File: src/rtl/serial_deserializer.sv
// serial_deserializer: assembles a strobed serial bit stream into
// parallel words, framed by sof, presented on a valid/ready port.
//
// Ports:
//   clk, rst     : clock, synchronous active-high reset
//   din, din_en  : serial bit and its strobe
//   sof          : marks the strobed bit as bit 0 of a new word
//   dout         : assembled word (held in a separate output slot)
//   dout_valid   : dout holds an unconsumed word
//   dout_ready   : consumer accepts dout when dout_valid is high
//   busy         : a frame is partially received
//   bit_cnt      : bits received in the current frame
//   frame_err    : sticky, a frame was restarted before completion
//   overflow     : sticky, a completed word was dropped (slot full)
//   clr_err      : clears frame_err and overflow (set wins)
module serial_deserializer #(
  parameter int WIDTH     = 8,
  parameter bit MSB_FIRST = 1'b1
) (
  input  logic                       clk,
  input  logic                       rst,
  input  logic                       din,
  input  logic                       din_en,
  input  logic                       sof,
  output logic [WIDTH-1:0]           dout,
  output logic                       dout_valid,
  input  logic                       dout_ready,
  output logic                       busy,
  output logic [$clog2(WIDTH+1)-1:0] bit_cnt,
  output logic                       frame_err,
  output logic                       overflow,
  input  logic                       clr_err
);

  localparam int CW = $clog2(WIDTH+1);

  typedef enum logic {
    IDLE,
    SHIFT
  } state_t;

  state_t           state_q, state_d;
  logic [WIDTH-1:0] sh_q, sh_d;
  logic [WIDTH-1:0] sh_in, sh_new;
  logic [CW-1:0]    cnt_q, cnt_d;
  logic             done, abort, ovf_set;

  // sh_in: shift register advanced by one bit.
  // sh_new: a fresh frame holding only its first bit.
  if (MSB_FIRST) begin : g_msb
    assign sh_in  = {sh_q[WIDTH-2:0], din};
    assign sh_new = {{(WIDTH-1){1'b0}}, din};
  end else begin : g_lsb
    assign sh_in  = {din, sh_q[WIDTH-1:1]};
    assign sh_new = {din, {(WIDTH-1){1'b0}}};
  end

  always_ff @(posedge clk) begin
    if (rst) begin
      state_q <= IDLE;
      sh_q    <= '0;
      cnt_q   <= '0;
    end else begin
      state_q <= state_d;
      sh_q    <= sh_d;
      cnt_q   <= cnt_d;
    end
  end

  always_comb begin
    state_d = state_q;
    sh_d    = sh_q;
    cnt_d   = cnt_q;
    done    = 1'b0;
    abort   = 1'b0;
    unique case (state_q)
      IDLE: begin
        if (din_en && sof) begin
          sh_d    = sh_new;
          cnt_d   = CW'(1);
          state_d = SHIFT;
        end
      end
      SHIFT: begin
        if (din_en) begin
          if (sof) begin
            abort = 1'b1;
            sh_d  = sh_new;
            cnt_d = CW'(1);
          end else if (cnt_q == CW'(WIDTH-1)) begin
            // Word completes this edge; sh_in goes to the output slot.
            done    = 1'b1;
            sh_d    = sh_in;
            cnt_d   = '0;
            state_d = IDLE;
          end else begin
            sh_d  = sh_in;
            cnt_d = cnt_q + CW'(1);
          end
        end
      end
      default: state_d = IDLE;
    endcase
  end

  assign ovf_set = done & dout_valid & ~dout_ready;

  // Output slot: a word is dropped only if the slot stays full.
  always_ff @(posedge clk) begin
    if (rst) begin
      dout       <= '0;
      dout_valid <= 1'b0;
      frame_err  <= 1'b0;
      overflow   <= 1'b0;
    end else begin
      if (done) begin
        if (!dout_valid || dout_ready) begin
          dout       <= sh_in;
          dout_valid <= 1'b1;
        end
      end else if (dout_valid && dout_ready) begin
        dout_valid <= 1'b0;
      end
      frame_err <= abort | (frame_err & ~clr_err);
      overflow  <= ovf_set | (overflow & ~clr_err);
    end
  end

  assign busy    = (state_q == SHIFT);
  assign bit_cnt = cnt_q;

endmodule
File: config.mk
export PLATFORM = asap7
export DESIGN_NAME = serial_deserializer
export DESIGN_NICKNAME = d
export VERILOG_FILES = /design/src/rtl/serial_deserializer.sv
export SDC_FILE = /design/constraint.sdc
export NUM_CORES = 1
export LEC_CHECK = 0
export BUFFER_PORTS_ARGS = -buffer_cell BUFx4_ASAP7_75t_R
export CORE_MARGIN = 1.5
export CORE_UTILIZATION = 47
export CORNER = TC
export CTS_CLUSTER_SIZE = 40
export DETAILED_ROUTE_END_ITERATION = 8
export GPL_TIMING_DRIVEN = 0
export PLACE_DENSITY = 0.78
export SLEW_MARGIN = 20
export SYNTH_ARGS = -nofsm -noshare
export SYNTH_HDL_FRONTEND = slang
export SYNTH_SLANG_ARGS = --single-unit
File: constraint.sdc
# times in ps, capacitances in fF
create_clock -name clk -period 225 [get_ports clk]
set_input_delay 33.75 -clock clk [delete_from_list [all_inputs] [get_ports clk]]
set_output_delay 33.75 -clock clk [all_outputs]
set_load 0.5 [all_outputs]
* Word level (Yosys, flattened, before mapping)
Index checks and enable logic that the tools add are counted. W data, S select, Z words.
Operators by class: shift-type cells 0, reduce and logical (&&, ||, !) cells 8, add/subtract/negate cells 1, equality and inequality tests 4, bitwise logic cells 9, magnitude comparators 0, multipliers 0, divide/modulo/power cells 0, muxes and demuxes 24
Operators with widths (count):
- $mux W7 | 3
- $mux W4 | 4
- $mux W1 | 14
- $pmux W7 S2 | 1
- $pmux W4 S2 | 1
- $reduce_and A2 Y1 | 3
- $add A4 B1 Y4 const B | 1
- $and A1 B1 Y1 | 4
- $eq A4 B3 Y1 const B | 1
- $ne A2 B2 Y1 const B | 2
- $not A1 Y1 | 3
- $logic_and A1 B1 Y1 | 2
- $ne A2 B1 Y1 const B | 1
- $or A1 B1 Y1 | 2
- $pmux W1 S2 | 1
- $reduce_bool A2 Y1 | 1
- $logic_not A1 Y1 | 1
- $logic_or A1 B1 Y1 | 1
Storage, ports and cells: bits in registers 23, bits in latches 0, input port bits 7, output and inout port bits 16, memories kept 0, bits in writable memories 0, memory bits (read-only) 0

* Depth between registers and ports, before layout
Gate-level depths: netlist of the first run.
depth after elaboration 8, gate-level depth with buffers 6, gate-level depth less buffers 4

* Worst setup path before layout of the first run
Ideal clock, no wire load.
path type reg2reg, start register state_q, in the netlist busy, end register dout[0], data arrival time 193.9 ps, setup time 20.4 ps, slack 10.6 ps, data required time 204.6 ps, stages on the path, launching flop included 7, cell sequence DFFHQNx1 > BUFx6f > OR3x1 > BUFx6f > OR3x1 > BUFx6f > AOI221x1
Between the ends: cells in the longest elaborated chain, start to end 2
Ends and longest elaborated chain:
- start, declared | RTL line 42 | state_t state_q, state_d;
- start signal, assigned | RTL line 64 | state_q <= state_d;
- $mux W1 | RTL line 76 | unique case (state_q)
- $reduce_and A2 Y1 (no line)
- end signal, assigned | RTL line 118 | dout <= sh_in;
- end, declared | RTL line 25 | output logic [WIDTH-1:0] dout,
Every way passes these cells. A chain may end at the register's enable or synchronous reset.

* Worst setup path after layout of the first run
start register state_q, in the netlist busy, end register dout[5]
Same word-level chain as after synthesis.

==> results of run 1 <==
-- power groups by stage --
stage	registers [mW]	clock network, mW	logic (mW)
after CTS	0.122	0.0978	0.0228
after global routing	0.122	0.101	0.0242
final	0.122	0.0969	0.0231
after global placement	0.128	0	0.0196
after floorplan	0.128	0	0.0134
after detailed placement	0.128	0	0.0196
-- through the flow --
step	instance area [µm²]	worst slack [ps]	hold slack, ps	power, mW
floorplan	15.4	10.6	45.2	0.142
global placement	18.7	5.33	61.1	0.148
detailed placement	18.7	4.24	60.4	0.148
CTS	19.8	1.29	8.23	0.243
global route	19.9	3.08	7.24	0.247
finish	19.9	6.15	8.81	0.242
-- registers in the layout, indices dropped and copies added (netlist names) --
register	count
bit_cnt	4
frame_err	1
sh_q	7
dout_valid	1
dout	8
overflow	1
busy	1
-- kinds of logic (layout without fill, tap and decap cells) --
| group | count (synthesis) | count (layout) | synth area share [%] |
|---|---|---|---|
| buf+inv | 27 | 58 | 11.1 |
| compound gates | 33 | 33 | 29.8 |
| flops | 23 | 23 | 43.6 |
| simple gates | 26 | 26 | 15.5 |
-- area by class of cell --
type                            instances  area (µm²)
Timing Repair Buffer                   27        2.73
Clock buffer                            4       0.656
Buffer                                  8       0.816
Fill cell                             156        10.7
Tap cell                               40        1.17
Sequential cell                        23        6.71
Inverter                               19       0.889
Multi-Input combinational cell         59        6.97
-- worst register-to-register path, stage by stage, from the launching register on --
cell      delay [ps]
DFFHQNx1          60
BUFx6f            22
OR3x1             30
BUFx6f            20
OR3x1             30
BUFx6f            23
AOI221x1          19
-- path summary, 6_finish.rpt --
| check | endpoint | slack [ps] | depth (start not counted) |
|---|---|---|---|
| min | frame_err$_SDFF_PP0_ | 9 | 3 |
| min reg2reg | bit_cnt[3]$_SDFFE_PP0P_ | 60 | 2 |
| max reg2reg | dout[5]$_SDFFE_PP0P_ | 6 | 6 |
| max | dout[5]$_SDFFE_PP0P_ | 6 | 6 |
-- Yosys cell counts --
library cell,count
DFFHQNx1,23
INVx1,16
OA21x2,12
AND2x2,9
AOI221x1,8
OAI22x1,7
NOR2x1,6
BUFx2,4
OR3x1,4
AOI21x1,3
BUFx6f,3
INVx2,2
OA211x2,2
OR4x1,2
AND3x1,1
BUFx3,1
INVx3,1
NAND2x1,1
NOR2x2,1
OAI21x1,1
OR2x2,1
OR4x2,1
-- per-layer routing --
layer,routed length [µm],global-route usage (%)
M2,108,9.87
M3,114,7.18
M4,16,1.32
M5,15,2.36
M6,0,0
M7,0,0
-- repair_timing --
item                                    CTS  global route
endpoints found under the setup margin    7             7
gates cloned                              0             0
setup buffers                             4             2
==> flow_summary.yaml, run 1 <==
run_status:
  status: "finished clean"
routing:
  routed_wirelength_um: 255
  via_per_inst: 5.75
  antenna_left: 0
  firstDrtPassIters: 2
  drt_iter0_drc: 14
  route.detailed.drc: 0
  dr_total_vias: 1035
  wl_per_cell_um: 1.42
yosys:
  yosys.area.top_type: "DFFHQNx1"
  synth.top_cell.area_share_pct: 43.6
  synthesis.nets: 116
  synth_area_leaders: "DFFHQNx1, AOI221x1, OA21x2"
  yosysSeqAreaShare_pct: 43.6
  synthCells: 109
  avgSynthCellArea_um2: 0.141
  ys_warn_count: 1
  synth_cell_types: 22
  ys_seq_elements: 23
  synthesis.area_um2: 15.4
floorplan:
  io_pins: 23
  die_y_um: 8.72
  die-area_um2: 76.0
  chipWidth_um: 8.72
  core_um2: 30.6
  rows: 20
  initial_utilization_pct: 50.2
timing:
  period_needed_ps: 219
  post-route-period-util_pct: 97.3
  slew_headroom_pct: 83.7
  hold_violations: 0
  tightest_slew_ps: 52.3
  final.setup.tns_ps: 0
  rsz0062_at_grt: "no"
  max_freq_mhz: 4570
  setup_viol: 0
  slew_violations: 0
  skew_ps: 4.56
finish:
  area_growth_pct: 29.6
  final_util_pct: 65.1
  mostFrequentLayoutCells: "DFFHQNx1, BUFx4, INVx1, OA21x2, AND2x2"
  final_common_cell: "DFFHQNx1"
  drive_above_1_share_pct: 48.6
  antennaDiodeCount: 0
  num-nets-final: 148
  fin_cells: 180
placement:
  placed_cells: 170
  routabilityCongestion: 0.486
  hpwl_um: 198
  port_buffers: 21
cts:
  cts_hold_buf: 0
  cts_max_path_buffers: 2
  cts_sinks: 23
  cts_tree: "built"
  clk_pin_slew_ps: 41
  cts_buffers: 3
  clk_latency_ps: 50
  cts_resized: 0
  cts_max_level: 1
  cts_root_buf: "BUFx2"
pwr:
  seqPwrFrac_pct: 50.5
  power_density_mw_per_mm2: 12200
  clock_power_share_pct: 40.0
  power_frac_comb_pct: 9.6
  vdd_drop_max_mv: 9.42
  switching_share_pct: 21.3
  switching_power_mw: 0.0516
  internal-power_mw: 0.191
  p_leak_nw: 20.4
global_routing:
  grt_overflow: 0
  grt_pass1_wl_um: 424
  grt_max_degree: 15
  grt_usage_pct: 4.20
  grt_pass1_vias: 933
worst_hold_path:
  min_path_type: "input port to flip-flop"
  hp-start: "clr_err"
setup_path:
  cp_num_buf_inv: 3
  cpLargestDelayFamily: "buffers and inverters"
  cpMostUsedCell: "BUFx6f"
  worstPathRequired_ps: 260
  arrival_ps: 253
  worstSetupPathType: "flip-flop to flip-flop"
  regToRegStartpoint: "busy$_SDFF_PP0_"
  slowest_stage: "DFFHQNx1"
  start_kind: "flip-flop"
  path_cells: "BUFx6f, OR3x1, BUFx6f, OR3x1, BUFx6f, AOI221x1"
  max_stage_delay_ps: 60
  path_max_fanout: 8
  cp-end-kind: "flip-flop"
  crit_start: "busy$_SDFF_PP0_"
flow_run:
  maxCapViolations: 0
Power figures use the tool's default switching activity.
==> inputs of run 2 (changes only) <==
Settings changed: BUFFER_PORTS_ARGS -buffer_cell BUFx4_ASAP7_75t_R to unset, DONT_BUFFER_PORTS set to 1, PLACE_DENSITY 0.78 to 0.71.
==> flow_summary.yaml, run 2 (synthesis results as in run 1) <==
run_status:
  status: "finished clean"
finish:
  seq_area_um2: 6.71
  fillers: 172
  antennaDiodeCount: 0
  multi_input_area_um2: 6.97
  final_common_cell: "DFFHQNx1"
  final_util_pct: 58.2
  num-nets-final: 131
  mostFrequentLayoutCells: "DFFHQNx1, INVx1, BUFx2, OA21x2, AND2x2"
  largest_reg_flops: 8
  area_growth_pct: 15.9
  fin_cells: 163
  top_register: "dout"
  drive_above_1_share_pct: 41.5
routing:
  routed_wirelength_um: 238
  drt-m2-wl_um: 101
  route.detailed.drc: 0
  via_per_inst: 5.86
  dr.max_layer_used: "M5"
  firstDrtPassIters: 2
  dr_wl_m4_um: 18
  drt_iter0_drc: 11
  antenna_left: 0
  wl_m3_um: 99
  dr_total_vias: 955
  wl_per_cell_um: 1.46
placement:
  placed_cells: 149
  hpwl_um: 193
  routabilityCongestion: 0.494
  port_buffers: 0
cts:
  clk_pin_slew_ps: 37
  cts_root_buf: "BUFx2"
  cts_tree: "built"
  cts_buffers: 3
  cts_max_path_buffers: 2
  cts_sinks: 23
  cts_resized: 0
  clk_latency_ps: 48
  cts_max_level: 1
floorplan:
  chipWidth_um: 8.72
  die-area_um2: 76.0
  core_um2: 30.6
  io_pins: 23
  rows: 20
  initial_utilization_pct: 50.2
  die_y_um: 8.72
global_routing:
  grt_pass1_vias: 880
  grt_usage_pct: 3.81
  grt_overflow: 0
  grt_pass1_wl_um: 387
  grt_max_degree: 14
setup_path:
  worstSetupPathType: "flip-flop to flip-flop"
  start_kind: "flip-flop"
  slowest_stage: "DFFHQNx1"
  path_cells: "BUFx6f, OR3x1, BUFx6f, OR3x1, BUFx6f, AOI221x1"
  cp-end-kind: "flip-flop"
  arrival_ps: 250
  worstPathRequired_ps: 259
  cpLargestDelayFamily: "buffers and inverters"
  cpMostUsedCell: "BUFx6f"
  path_max_fanout: 8
  max_stage_delay_ps: 59
  cp_num_buf_inv: 3
pwr:
  vdd_drop_max_mv: 7.51
  switching_share_pct: 22.7
  clock_power_share_pct: 32.8
  power_frac_comb_pct: 8.9
  seqPwrFrac_pct: 58.3
  switching_power_mw: 0.0477
  p_leak_nw: 16.2
  internal-power_mw: 0.162
  power_density_mw_per_mm2: 11800
timing:
  period_needed_ps: 216
  setup_viol: 0
  slew_violations: 0
  rsz0062_at_grt: "no"
  slew_headroom_pct: 83.8
  skew_ps: 4.52
  post-route-period-util_pct: 96.2
  hold_violations: 0
  tightest_slew_ps: 51.7
  final.setup.tns_ps: 0
  max_freq_mhz: 4620
worst_hold_path:
  min_path_type: "input port to flip-flop"
flow_run:
  maxCapViolations: 0
==> run 2: cell types whose count changed in the layout (fill, tap and decap cells not counted), sizes merged <==
cell	previous run	this run
BUF	39	22
==> run 2: cell type report <==
cell class,instances,area share [%]
multi-input combinational,59,39.1
inverter,19,4.99
timing repair buffer,10,4.82
tap,40,6.54
sequential,23,37.6
buffer,8,4.58
clock buffer,4,2.37
==> run 2: routing by layer <==
layer  global-route usage (%)  vias up
M7                          0        -
M6                          0        0
M5                       2.20        0
M4                       1.75       19
M3                       6.18       37
M2                       8.79      503
M1                          -      396
==> run 2: what timing repair did <==
item                       in CTS  in global routing
setup endpoints to repair       3                  8
setup buffers                   1                  4
hold endpoints to repair        4                  1
cloned                          0                  0
hold buffers                    4                  1
==> run 2: path summary, 6_finish.rpt <==
kind | from | to | slack, ps | depth (start not counted)
setup reg to reg | busy$_SDFF_PP0_ | dout[5]$_SDFFE_PP0P_ | 9 | 6
setup / recovery | busy$_SDFF_PP0_ | dout[5]$_SDFFE_PP0P_ | 9 | 6
hold reg to reg | dout[3]$_SDFFE_PP0P_ | dout[3]$_SDFFE_PP0P_ | 60 | 1
hold / removal | rst | overflow$_SDFF_PP0_ | 5 | 2
==> run 2: metrics by stage <==
step	hold slack, ps	power (mW)	cell area [µm²]	setup WS (ps)
floorplan	45.2	0.142	15.4	10.6
global placement	45.9	0.143	16.5	5.74
detailed placement	46.2	0.143	16.5	5.17
CTS	2.03	0.210	17.4	0.0643
global route	3.50	0.215	17.8	3.12
finish	4.86	0.210	17.8	8.54
==> run 2: power by group through the flow <==
| stage | Combinational, mW | Clock (mW) | Sequential [mW] |
|---|---|---|---|
| 2_1_floorplan | 0.0134 | 0 | 0.128 |
| 3_3_place_gp | 0.0147 | 0 | 0.128 |
| 3_5_place_dp | 0.0147 | 0 | 0.128 |
| 4_1_cts | 0.0169 | 0.0700 | 0.123 |
| 5_1_grt | 0.0197 | 0.0729 | 0.122 |
| 6_report | 0.0187 | 0.0689 | 0.122 |
==> inputs of run 3 (changes only) <==
Settings changed: PLACE_DENSITY 0.71 to unset.
==> flow_summary.yaml, run 3 (synthesis results as in run 1) <==
finish:
  drive_above_1_share_pct: 41.9
  final_common_cell: "DFFHQNx1"
  multi_input_area_um2: 6.97
  fillers: 158
  area_growth_pct: 18.4
  fin_cells: 164
  antennaDiodeCount: 0
  mostFrequentLayoutCells: "DFFHQNx1, INVx1, BUFx2, OA21x2, AND2x2"
  num-nets-final: 132
  top_register: "dout"
  seq_area_um2: 6.71
  largest_reg_flops: 8
setup_path:
  start_kind: "flip-flop"
  worstSetupPathType: "flip-flop to flip-flop"
  worstPathRequired_ps: 268
  arrival_ps: 260
  reg2reg_depth: 7
  max_stage_delay_ps: 60
  cp_num_buf_inv: 4
  path_cells: "BUFx6f, BUFx6f, INVx2, OA21x2, BUFx3, AND2x2, OA21x2"
  cp_num_cells: 7
  cpLargestDelayFamily: "buffers and inverters"
  path_max_fanout: 9
  slowest_stage: "DFFHQNx1"
  cp-end-kind: "flip-flop"
routing:
  firstDrtPassIters: 3
  wl_per_cell_um: 1.59
  antenna_left: 0
  routed_wirelength_um: 261
  dr_total_vias: 966
  via_per_inst: 5.89
  route.detailed.drc: 0
  drt_iter0_drc: 26
floorplan:
  die-area_um2: 76.0
  rows: 20
  io_pins: 23
  chipWidth_um: 8.72
  initial_utilization_pct: 50.2
  core_um2: 30.6
  die_y_um: 8.72
global_routing:
  grt_pass1_wl_um: 424
  grt_max_degree: 15
  grt_pass1_vias: 869
  grt_overflow: 0
  grt_usage_pct: 4.22
timing:
  setup_viol: 0
  rsz0062_at_grt: "no"
  max_freq_mhz: 4600
  slew_headroom_pct: 84.0
  period_needed_ps: 217
  post-route-period-util_pct: 96.6
  hold_violations: 0
  slew_violations: 0
  tightest_slew_ps: 51.3
  final.setup.tns_ps: 0
  skew_ps: 4.80
cts:
  cts_tree: "built"
  cts_max_level: 1
  clk_latency_ps: 50
  clk_pin_slew_ps: 41
  cts_max_path_buffers: 2
  cts_root_buf: "BUFx2"
  cts_resized: 0
  cts_buffers: 3
  cts_sinks: 23
pwr:
  power_density_mw_per_mm2: 13200
  vdd_drop_max_mv: 8.49
  p_leak_nw: 16.9
worst_hold_path:
  min_path_type: "input port to flip-flop"
  whs_path_depth: 2
placement:
  port_buffers: 0
  hpwl_um: 196
  routabilityCongestion: 0.489
  placed_cells: 149
run_status:
  status: "finished clean"
flow_run:
  maxCapViolations: 0
==> run 3: cell count changes in the layout (fill, tap and decap cells not counted) <==
cell    delta
BUFx6f     +1
BUFx10     -1
BUFx24     +1
==> run 3: worst paths after layout <==
path	from	end	slack, ps
worst min register to register	dout[2]$_SDFFE_PP0P_	dout[2]$_SDFFE_PP0P_	60
worst min-delay path	rst	overflow$_SDFF_PP0_	3
worst max register to register	busy$_SDFF_PP0_	sh_q[0]$_SDFFE_PP0P_	8
worst max-delay path	busy$_SDFF_PP0_	sh_q[0]$_SDFFE_PP0P_	8
==> run 3: area by class of cell <==
type / count / share of cell area, %
Multi-Input combinational cell: 59 / 38.3
Sequential cell: 23 / 36.8
Timing Repair Buffer: 11 / 5.52
Buffer: 8 / 4.48
Clock buffer: 4 / 3.60
Inverter: 19 / 4.88
Tap cell: 40 / 6.41
==> run 3: stage by stage <==
step / hold WS, ps / power (mW) / utilization, % / cell area, µm² / setup WS (ps)
2_1_floorplan: 45.2 / 0.142 / - / 15.4 / 10.6
3_5_place_dp: 46.1 / 0.143 / 54.0 / 16.5 / 4.31
3_3_place_gp: 45.9 / 0.143 / 54.0 / 16.5 / 5.32
6_report: 2.63 / 0.240 / 59.5 / 18.2 / 7.60
5_1_grt: 3.45 / 0.244 / 59.5 / 18.2 / 4.29
4_1_cts: 0.351 / 0.240 / 58.2 / 17.8 / 2.77
==> run 3: routing by layer <==
layer	vias up	wire length, µm	GRT usage (%)
M1	398	-	-
M2	512	124	10.9
M3	40	100	6.42
M4	16	23	1.64
M5	0	13	1.99
M6	0	0	0
M7	-	0	0
==> run 3: what timing repair did <==
item                                   in CTS  in global routing
pin swaps                                   0                  0
endpoints found under the hold margin       4                  1
hold buffers                                4                  1
setup buffers                               3                  3
setup endpoints to repair                   7                  3
==> run 3: power by group <==
group	internal, mW	total, mW	leakage (nW)	switching [mW]
sequential	0.121	0.122	5.05	0.000933
combinational	0.00921	0.0200	11.0	0.0108
clock	0.0578	0.0973	0.921	0.0396
